--- src/rtl/lcd_write_sequencer.sv ---
// lcd_write_sequencer: buffers LCD register writes and replays them as timed HD44780 write cycles.
module lcd_write_sequencer #(
    parameter int DEPTH      = 4,
    parameter int CNT_W      = 20,
    parameter int T_PWRUP    = 750000,
    parameter int T_SETUP    = 4,
    parameter int T_EN       = 25,
    parameter int T_HOLD     = 2,
    parameter int T_CMD_WAIT = 2000,
    parameter int T_CLR_WAIT = 82000
) (
    input  logic                     i_clk,
    input  logic                     i_rst,
    input  logic [31:0]              i_lcd_word,
    input  logic                     i_lcd_wr,
    output logic                     o_lcd_on,
    output logic                     o_lcd_rs,
    output logic                     o_lcd_rw,
    output logic                     o_lcd_en,
    output logic [7:0]               o_lcd_data,
    output logic                     o_busy,
    output logic [$clog2(DEPTH):0]   o_fifo_count,
    output logic                     o_overflow
);
    localparam int AW = $clog2(DEPTH);
    typedef enum logic [2:0] {S_PWRUP, S_IDLE, S_SETUP, S_EN_HI, S_HOLD, S_WAIT} state_t;
    state_t           r_state, w_state_n;
    logic [CNT_W-1:0] r_cnt, w_cnt_n, w_wait;
    logic [8:0]       r_mem [DEPTH];
    logic [8:0]       w_head;
    logic [AW-1:0]    r_wptr, r_rptr;
    logic [AW:0]      r_count;
    logic             r_on, r_rs, r_en, r_clr, r_ovf;
    logic [7:0]       r_data;
    logic             w_pop, w_push, w_full, w_done, w_unused;

    assign w_unused = ^i_lcd_word[30:9];
    assign w_head   = r_mem[r_rptr];
    assign w_full   = r_count[AW];
    assign w_push   = i_lcd_wr && (!w_full || w_pop);
    assign w_done   = r_cnt <= CNT_W'(1);
    assign w_wait   = r_clr ? CNT_W'(T_CLR_WAIT) : CNT_W'(T_CMD_WAIT);

    always_ff @(posedge i_clk) begin
        if (w_push) r_mem[r_wptr] <= {i_lcd_word[8], i_lcd_word[7:0]};
    end

    always_ff @(posedge i_clk or posedge i_rst) begin
        if (i_rst) begin
            r_wptr  <= '0;
            r_rptr  <= '0;
            r_count <= '0;
            r_ovf   <= 1'b0;
            r_on    <= 1'b0;
        end else begin
            r_wptr  <= w_push ? r_wptr + 1'b1 : r_wptr;
            r_rptr  <= w_pop ? r_rptr + 1'b1 : r_rptr;
            r_count <= r_count + (AW+1)'(w_push) - (AW+1)'(w_pop);
            r_ovf   <= r_ovf || (i_lcd_wr && !w_push);
            r_on    <= i_lcd_wr ? i_lcd_word[31] : r_on;
        end
    end

    always_ff @(posedge i_clk or posedge i_rst) begin
        if (i_rst) begin
            r_state <= S_PWRUP;
            r_cnt   <= CNT_W'(T_PWRUP);
        end else begin
            r_state <= w_state_n;
            r_cnt   <= w_cnt_n;
        end
    end

    always_comb begin
        w_state_n = r_state;
        w_cnt_n   = w_done ? r_cnt : r_cnt - 1'b1;
        case (r_state)
            S_PWRUP: w_state_n = w_done ? S_IDLE : S_PWRUP;
            S_IDLE: begin
                w_state_n = w_pop ? S_SETUP : S_IDLE;
                w_cnt_n   = CNT_W'(T_SETUP);
            end
            S_SETUP: if (w_done) begin
                w_state_n = S_EN_HI;
                w_cnt_n   = CNT_W'(T_EN);
            end
            S_EN_HI: if (w_done) begin
                w_state_n = (T_HOLD == 0) ? S_WAIT : S_HOLD;
                w_cnt_n   = (T_HOLD == 0) ? w_wait : CNT_W'(T_HOLD);
            end
            S_HOLD: if (w_done) begin
                w_state_n = S_WAIT;
                w_cnt_n   = w_wait;
            end
            S_WAIT: w_state_n = w_done ? S_IDLE : S_WAIT;
            default: w_state_n = S_PWRUP;
        endcase
    end

    always_comb begin
        w_pop  = r_state == S_IDLE && r_count != '0;
        o_busy = r_state != S_IDLE || r_count != '0;
    end

    always_ff @(posedge i_clk or posedge i_rst) begin
        if (i_rst) begin
            r_en   <= 1'b0;
            r_rs   <= 1'b0;
            r_data <= 8'h00;
            r_clr  <= 1'b0;
        end else begin
            r_en   <= w_state_n == S_EN_HI;
            r_rs   <= w_pop ? w_head[8] : r_rs;
            r_data <= w_pop ? w_head[7:0] : r_data;
            r_clr  <= w_pop ? (!w_head[8] && w_head[7:0] inside {8'h01, 8'h02, 8'h03}) : r_clr;
        end
    end

    assign o_lcd_on     = r_on;
    assign o_lcd_rs     = r_rs;
    assign o_lcd_rw     = 1'b0;
    assign o_lcd_en     = r_en;
    assign o_lcd_data   = r_data;
    assign o_fifo_count = r_count;
    assign o_overflow   = r_ovf;
endmodule
--- config.mk ---
export PLATFORM = ihp-sg13g2
export DESIGN_NAME = lcd_write_sequencer
export DESIGN_NICKNAME = d
export VERILOG_FILES = /design/src/rtl/lcd_write_sequencer.sv
export SDC_FILE = /design/constraint.sdc
export NUM_CORES = 1
export LEC_CHECK = 0
export ABC_CLOCK_PERIOD_IN_PS = 3500
export BUFFER_PORTS_ARGS = -buffer_cell sg13g2_buf_2
export CAP_MARGIN = 0
export CORE_UTILIZATION = 30
export DETAILED_ROUTE_END_ITERATION = 16
export SYNTH_ARGS = -nofsm -noshare
export SYNTH_HDL_FRONTEND = slang
export SYNTH_SLANG_ARGS = --single-unit
--- constraint.sdc ---
create_clock -name i_clk -period 3.5 [get_ports i_clk]
set_clock_uncertainty 0.2 [all_clocks]
set_input_delay 0.7 -clock i_clk [delete_from_list [all_inputs] [get_ports i_clk]]
set_output_delay 0.7 -clock i_clk [all_outputs]
set_load 0.01 [all_outputs]
==> results.json, run 1 <==
{
  "antenna_found_initial": 0,
  "critPathKind": "flop to output port",
  "synth-seq-cells": 79,
  "synth_cells": 299,
  "dp_hpwl_um": 7516,
  "fin_area_um2": 7985,
  "grt_pass1_wl_um": 16370,
  "die_area_um2": 34090,
  "violations": "fanout limit",
  "ios": 52,
  "clockBufferDepth": 2,
  "core_area_um2": 22010,
  "critPathTopFamily": "simple AND/OR/NAND/NOR gates",
  "critPathMaxFanout": 8,
  "cap_violations": 0,
  "cts-buffers-inserted": 17,
  "netlist_area_um2": 6717,
  "multi_input_area_um2": 2664,
  "hold_path.class": "flop to flop",
  "worst_slew_pin_slew_ns": 0.3542,
  "maxSlewViolCount": 0,
  "worstPathCellList": "nand2b_1 > nor2_1 > nand2_1 > buf_2",
  "status": "complete, but fails checks",
  "drv_fanout": 1,
  "end_kind": "output port",
  "first_iter_violations": 92,
  "overflow": 0,
  "die_height_um": 184.6,
  "crit_arrival_ns": 1.02,
  "powerDensity_nw_per_um2": 275.8,
  "hold_violations": 0,
  "critPathBufInv": 1,
  "cp-start-kind": "flop",
  "max_slew_margin_pct": 85.87,
  "layout-drive-gt1-share_pct": 13.58,
  "fp-row-count": 39,
  "diodes": 0,
  "track_usage_pct": 4.305,
  "synth.distinct_cells": 36,
  "ys_seq_area_share_pct": 57.62,
  "period_share_pct": 54.89,
  "cts_hold_buffers": 0,
  "gp_congestion": 0.4893,
  "leakagePower_nw": 926.9,
  "grt_pass1_vias": 2535,
  "area_delta_synth_final_pct": 18.88,
  "irDropWorstVdd_v": 0.004496,
  "tap_cells": 0,
  "via_count": 2351,
  "nets": 419,
  "synth_ff_type": "dfrbpq_1",
  "nFillCells": 1353,
  "syn_avg_cell_area_um2": 22.46,
  "cts_tree": "built",
  "drc": 0,
  "die_w_um": 184.6,
  "viasPerCell": 6.138,
  "setup_viol": 0,
  "clock-sinks": 79,
  "ys_warn_count": 1,
  "cp_data_required_time_ns": 2.60,
  "place_area_um2": 7230,
  "grt_max_degree": 17,
  "antenna_left": 0,
  "regArea_um2": 3870,
  "clock_latency_ns": 0.29,
  "cts-root-buf": "buf_8",
  "fmaxAchievable_mhz": 520.6,
  "clkTransAtPathRegs_ns": 0.03,
  "drt-total-wl_um": 10350,
  "post-route-min-period_ns": 1.921,
  "cts_setup_buffers": 0,
  "wl_per_cell_um": 27.02,
  "crit_path_max_incr_delay_ns": 0.23,
  "final.setup.tns_ns": 0,
  "portBuffers": 28,
  "rsz0062_at_grt": "no",
  "firstDrtPassIters": 4,
  "initial_utilization_pct": 30.52,
  "fin_util_pct": 36.28,
  "cpMaxStageDelayCell": "dfrbpq_1",
  "post_cts_resized": 0,
  "cts-htree-levels": 4
}
layer usage:
| metal | track usage, % | wire length [um] | vias to the layer above |
|---|---|---|---|
| Metal1 | - | - | 1262 |
| Metal2 | 10.79 | 5811 | 1077 |
| Metal3 | 6.838 | 4479 | 12 |
| Metal4 | 0 | 57 | 0 |
| Metal5 | 0 | 0 | - |
logic make-up (layout without fill, tap and decap cells):
group	Yosys count	after routing	share of synthesized area, %
AND/OR/NAND/NOR	88	88	12.56
flip-flops	79	79	57.62
multiplexers	58	58	18.37
AO/OA/AOI/OAI	29	29	4.402
buffers and inverters	23	72	2.512
XOR/XNOR	20	20	4.322
other	2	37	0.2161
placed cells by master, fill, tap and decap left out, types with 2 or more instances in the layout:
master	Yosys	routed
nor4_2	2	2
buf_2	5	28
nand2_1	15	15
mux2_1	48	48
nand3_1	12	12
buf_16	0	16
or4_1	2	2
and2_1	5	5
a21o_1	5	5
o21ai_1	14	14
nor2_1	10	10
a21oi_1	6	6
buf_1	9	18
a221oi_1	2	2
tiehi	1	36
or3_1	4	4
nor4_1	4	4
dfrbpq_1	79	79
inv_1	8	9
nor2b_1	6	6
nor3_1	8	8
a22oi_1	2	2
xor2_1	7	7
or2_1	2	2
xnor2_1	13	13
nand2b_1	7	7
mux4_1	9	9
nand4_1	5	5
cell usage after synthesis, drive strengths merged, types with 7 or more instances:
master / instances / share of area (%)
dfrbpq: 79 / 58
mux2: 49 / 13
o21ai: 14 / 1.9
nand3: 12 / 1.6
mux4: 9 / 5.1
nor3: 9 / 1.3
xnor2: 13 / 2.8
xor2: 7 / 1.5
nor2: 11 / 1.2
inv: 8 / 0.65
nand2b: 7 / 0.95
buf: 15 / 1.9
nand2: 16 / 1.8
metrics by stage:
step	setup slack (ns)	total power [W]	hold slack (ns)	instances
floorplan	1.642	0.001232	0.07926	334
global placement	1.520	0.001243	0.07350	365
detailed placement	1.497	0.001243	0.07819	365
CTS	1.568	0.002216	0.08560	383
global route	1.502	0.002251	0.09786	383
finish	1.579	0.002202	0.08207	383
layout make-up:
type | instances | share of cell area (%)
Clock buffer | 17 | 9.384
Multi-Input combinational cell | 195 | 33.36
Tie cell | 37 | 3.363
Clock inverter | 1 | 0.06817
Sequential cell | 79 | 48.47
Timing Repair Buffer | 46 | 4.817
Inverter | 8 | 0.5453
final timing paths:
kind / to / start / slack (ns) / cells after the start
worst max register to register: r_rptr[1] / r_state[0] / 1.75 / 7
max in group asynchronous: o_fifo_count[2] / i_rst / 1.81 / 5
worst min-delay path: o_overflow / o_overflow / 0.08 / 1
min in group asynchronous: o_lcd_data[7] / i_rst / 0.58 / 2
worst max-delay path: o_busy / r_state[2] / 1.58 / 4
worst min register to register: o_overflow / o_overflow / 0.08 / 1
power breakdown:
group	total (W)	switching [W]	internal [W]
logic	0.0000227	0.0000167	0.00000601
clock network	0.000969	0.000285	0.000684
registers	0.00121	0.000000284	0.00121
flip-flops by register name, summed over array words and instances, names as in the netlist:
signal / count
r_cnt: 20
r_rptr: 2
r_state: 3
o_lcd_rs: 1
o_lcd_en: 1
o_fifo_count: 3
r_mem: 36
o_lcd_on: 1
o_lcd_data: 8
r_clr: 1
r_wptr: 2
o_overflow: 1
No activity file was read; power rests on OpenSTA's default activity.
==> run 2, diff against run 1 <==
--- a/config.mk
+++ b/config.mk
@@ -5,7 +5,7 @@
 export SDC_FILE = /design/constraint.sdc
 export NUM_CORES = 1
 export LEC_CHECK = 0
-export ABC_CLOCK_PERIOD_IN_PS = 3500
+export ABC_CLOCK_PERIOD_IN_PS = 1800
 export BUFFER_PORTS_ARGS = -buffer_cell sg13g2_buf_2
 export CAP_MARGIN = 0
 export CORE_UTILIZATION = 30
==> constraint.sdc (replaced) <==
create_clock -name i_clk -period 1.8 [get_ports i_clk]
set_clock_uncertainty 0.2 [all_clocks]
set_input_delay 0.36 -clock i_clk [delete_from_list [all_inputs] [get_ports i_clk]]
set_output_delay 0.36 -clock i_clk [all_outputs]
set_load 0.01 [all_outputs]
==> results.json, run 2 (same netlist as run 1, synthesis figures left out) <==
{
  "cp_data_required_time_ns": 1.77,
  "wl_metal4_um": 69,
  "setup_viol": 0,
  "clkTransAtPathRegs_ns": 0.03,
  "intPower_w": 0.003694,
  "ios": 52,
  "post_cts_resized": 0,
  "powerDensity_nw_per_um2": 531.4,
  "cpMaxStageDelayCell": "and4_1",
  "place_area_um2": 7301,
  "firstDrtPassIters": 4,
  "cts-buffers-inserted": 17,
  "wl_per_cell_um": 26.34,
  "period_share_pct": 89.66,
  "post-route-min-period_ns": 1.614,
  "fin_util_pct": 36.61,
  "drc": 0,
  "track_usage_pct": 4.337,
  "switchingPower_w": 0.0005863,
  "final_common_cell": "dfrbpq_1",
  "hold_violations": 0,
  "critPathMaxFanout": 8,
  "grt_pass1_vias": 2552,
  "grt_max_degree": 17,
  "wl_metal2_um": 5981,
  "cts_setup_buffers": 0,
  "die_area_um2": 34090,
  "tap_cells": 0,
  "crit_arrival_ns": 1.59,
  "die_height_um": 184.6,
  "hold_path.class": "input pin to flop",
  "cts-root-buf": "buf_8",
  "cts-htree-levels": 4,
  "worst_slew_pin_slew_ns": 0.2904,
  "cp-start-kind": "flop",
  "critPathBufInv": 1,
  "clock_latency_ns": 0.29,
  "viasPerCell": 6.049,
  "layout-drive-gt1-share_pct": 14.32,
  "clock-sinks": 79,
  "cts_hold_buffers": 0,
  "cap_violations": 0,
  "top_register": "r_mem",
  "dp_hpwl_um": 7860,
  "cts_tree": "built",
  "pre_cts_ws_ns": 0.1914,
  "core_area_um2": 22010,
  "drt-total-wl_um": 10300,
  "maxSlewViolCount": 0,
  "seqPwrFrac_pct": 55.0,
  "initial_utilization_pct": 30.52,
  "final.setup.tns_ns": 0,
  "worstPathCellList": "nor2b_1 > and4_1 > and3_2 > nor2_1 > buf_4 > a21o_1",
  "pwr-share-comb_pct": 1.0,
  "fmaxAchievable_mhz": 619.6,
  "critPathTopFamily": "simple AND/OR/NAND/NOR gates",
  "largest_register_ffs": 36,
  "die_w_um": 184.6,
  "grt_pass1_wl_um": 16540,
  "irDropWorstVdd_v": 0.004208,
  "critPathKind": "flop to flop",
  "overflow": 0,
  "clockBufferDepth": 2,
  "swShare_pct": 13.69,
  "end_kind": "flop",
  "violations": "fanout limit",
  "portBuffers": 28,
  "diodes": 0,
  "max_slew_margin_pct": 88.42,
  "gp_congestion": 0.4831,
  "area_delta_synth_final_pct": 19.94,
  "nets": 427,
  "antenna_found_initial": 0,
  "leakagePower_nw": 921.4,
  "rsz0062_at_grt": "no",
  "fin_area_um2": 8056,
  "status": "complete, but fails checks",
  "dr_wl_metal3_um": 4249,
  "final_cell_mix": "dfrbpq_1, mux2_1, tiehi, buf_2, buf_1",
  "drv_fanout": 1,
  "crit_path_max_incr_delay_ns": 0.27,
  "antenna_left": 0,
  "via_count": 2365,
  "p_clk_share_pct": 44.0,
  "ff2ff_setup_slack_ns": 0.19,
  "setup_slack_ns": 0.1861,
  "fp-row-count": 39,
  "first_iter_violations": 106
}
[run 2: changes by cell type in the layout (fill, tap and decap cells not counted)]
cell	previous run	this run
buf_1	18	22
buf_2	28	31
buf_4	0	1
[run 2: routing by layer]
layer | vias up | track usage, % | part of all wire, %
Metal1 | 1286 | - | -
Metal2 | 1061 | 11.29 | 58
Metal3 | 18 | 6.562 | 41
Metal4 | 0 | 0 | 0.67
Metal5 | - | 0 | 0
[run 2: area by class of cell]
class | instances | area (um^2)
clock buffers | 17 | 749.3
clock inverters | 1 | 5.443
fillers | 1350 | 13950
inverters | 8 | 43.55
multi-input cells | 195 | 2664
flip-flops and latches | 79 | 3870
tie cells | 37 | 268.5
repair buffers | 54 | 455.4
[run 2: final timing paths]
path                                start             to  cells after the start
setup reg to reg                 r_cnt[8]       r_cnt[9]                      6
min in group asynchronous           i_rst  o_lcd_data[5]                      2
setup / recovery                 r_cnt[8]       r_cnt[9]                      6
hold reg to reg                o_overflow     o_overflow                      1
max in group asynchronous           i_rst       r_cnt[7]                      4
hold / removal             i_lcd_word[31]       o_lcd_on                      2
[run 2: stage by stage]
step                total power (W)  std cells  hold WS (ns)
floorplan                  0.002396        334       0.07926
global route               0.004379        391       0.03304
finish                     0.004281        391       0.05797
CTS                        0.004308        391       0.03949
global placement           0.002417        373       0.07286
detailed placement         0.002418        373       0.07732
[run 2: power by group through the flow]
stage                     sequential, W  combinational (W)  clock [W]
after floorplan                 0.00237          0.0000206          0
after global placement          0.00237          0.0000433          0
after detailed placement        0.00237          0.0000442          0
after CTS                       0.00235          0.0000444    0.00191
after global routing            0.00235          0.0000506    0.00198
final                           0.00235          0.0000448    0.00188
==> run 3, diff against run 2 <==
--- a/config.mk
+++ b/config.mk
@@ -8,7 +8,7 @@
 export ABC_CLOCK_PERIOD_IN_PS = 1800
 export BUFFER_PORTS_ARGS = -buffer_cell sg13g2_buf_2
 export CAP_MARGIN = 0
-export CORE_UTILIZATION = 30
+export CORE_UTILIZATION = 25
 export DETAILED_ROUTE_END_ITERATION = 16
 export SYNTH_ARGS = -nofsm -noshare
 export SYNTH_HDL_FRONTEND = slang
==> results.json, run 3 (same netlist as run 1, synthesis figures left out) <==
{
  "status": "complete, but fails checks",
  "violations": "fanout limit",
  "die_height_um": 198.9,
  "core_area_um2": 25910,
  "leakagePower_nw": 1168,
  "cts_setup_buffers": 0,
  "fp-row-count": 42,
  "dp_hpwl_um": 8082,
  "fin_util_pct": 31.06,
  "cts_tree": "built",
  "end_kind": "flop",
  "ff2ff_setup_slack_ns": 0.21,
  "track_usage_pct": 3.858,
  "crit_path_start": "r_cnt[8]",
  "clock_latency_ns": 0.29,
  "first_iter_violations": 74,
  "crit_path_end": "r_cnt[9]",
  "grt_max_degree": 17,
  "clockBufferDepth": 2,
  "drc": 0,
  "max_slew_margin_pct": 88.02,
  "layout-drive-gt1-share_pct": 15.72,
  "wl_per_cell_um": 27.52,
  "nets": 424,
  "maxSlewViolCount": 0,
  "cap_violations": 0,
  "crit_path_max_incr_delay_ns": 0.27,
  "die_area_um2": 39570,
  "top_register": "r_mem",
  "antenna_left": 0,
  "critPathKind": "flop to flop",
  "grt_pass1_vias": 2533,
  "crit_arrival_ns": 1.57,
  "hold_violations": 0,
  "tap_cells": 0,
  "hold_slack_ns": 0.06069,
  "fmaxAchievable_mhz": 627.3,
  "area_delta_synth_final_pct": 19.83,
  "cts-root-buf": "buf_8",
  "clkTransAtPathRegs_ns": 0.03,
  "setup_viol": 0,
  "rr_startpoint": "r_cnt[8]",
  "cts_hold_buffers": 0,
  "drv_fanout": 1,
  "post_cts_resized": 0,
  "diodes": 0,
  "cpMaxStageDelayCell": "and4_1",
  "cts-htree-levels": 4,
  "regArea_um2": 3870,
  "final_cell_mix": "dfrbpq_1, mux2_1, tiehi, buf_2, buf_16",
  "overflow": 0,
  "worstPathCellList": "nor2b_1 > and4_1 > and3_2 > nor2_1 > buf_4 > a21o_1",
  "gp_congestion": 0.4622,
  "setup_slack_ns": 0.2058,
  "via_count": 2351,
  "final.setup.tns_ns": 0,
  "viasPerCell": 6.059,
  "period_share_pct": 88.57,
  "nFillCells": 1653,
  "drt-total-wl_um": 10680,
  "r2r_end": "r_cnt[9]",
  "cp-start-kind": "flop",
  "post-route-min-period_ns": 1.594,
  "initial_utilization_pct": 25.92,
  "largest_register_ffs": 36,
  "firstDrtPassIters": 4,
  "cp_data_required_time_ns": 1.78,
  "worst_slew_pin_slew_ns": 0.3003,
  "multi_input_area_um2": 2664,
  "irDropWorstVdd_v": 0.01321,
  "clock-sinks": 79,
  "portBuffers": 28,
  "cts-buffers-inserted": 17,
  "die_w_um": 198.9,
  "antenna_found_initial": 0,
  "rsz0062_at_grt": "no",
  "hold_path.class": "input pin to flop",
  "final_common_cell": "dfrbpq_1",
  "pre_cts_ws_ns": 0.2077,
  "critPathMaxFanout": 8,
  "grt_pass1_wl_um": 17040,
  "ios": 52,
  "worstRegToRegCells": 6,
  "powerDensity_nw_per_um2": 532.4
}
[run 3: cell types whose count changed in the layout (fill, tap and decap cells not counted)]
cell   previous run  this run
buf_1            22        14
buf_4             1         2
buf_2            31        35
[run 3: worst min path at each step]
stage                         startpoint    endpoint  slack, ns  cells past startpoint
final                     i_lcd_word[31]    o_lcd_on       0.06                      2
after CTS                 i_lcd_word[31]    o_lcd_on       0.05                      2
after floorplan                r_cnt[18]   r_cnt[19]       0.08                      1
after global routing      i_lcd_word[31]    o_lcd_on       0.04                      2
after detailed placement      o_overflow  o_overflow       0.08                      1
after global placement        o_overflow  o_overflow       0.07                      1
[run 3: metal layers]
metal / part of all wire (%) / up-vias / routed length, um / track usage [%]
Metal4: 1.1 / 0 / 116 / 0
Metal2: 58 / 1044 / 6176 / 10.06
Metal1: - / 1284 / - / -
Metal5: 0 / - / 0 / 0
Metal3: 41 / 23 / 4384 / 5.816
[run 3: worst max-delay path: cells and delay by family (launching register included)]
family | cells | cell delay (ns)
flip-flops | 1 | 0.20
AND/OR/NAND/NOR | 4 | 0.82
AO/OA/AOI/OAI | 1 | 0.11
buffers and inverters | 1 | 0.14
[run 3: layout make-up]
type	instances	area share [%]
timing repair buffer	51	5.568
tie	37	3.336
inverter	8	0.5410
multi-input combinational	195	33.09
clock buffer	17	9.310
clock inverter	1	0.06763
sequential	79	48.08
[run 3: power by group]
part	switching, W	internal (W)
Clock	0.000557	0.00133
Combinational	0.0000314	0.0000131
Sequential	0.000000544	0.00235
Total	0.000589	0.00370
[run 3: per-stage QoR]
stage / std cells / total power (W) / area (um^2)
after floorplan: 334 / 0.002396 / 6971
after CTS: 388 / 0.004311 / 8049
final: 388 / 0.004285 / 8049
after global routing: 388 / 0.004379 / 8049
after detailed placement: 370 / 0.002418 / 7294
after global placement: 370 / 0.002417 / 7294
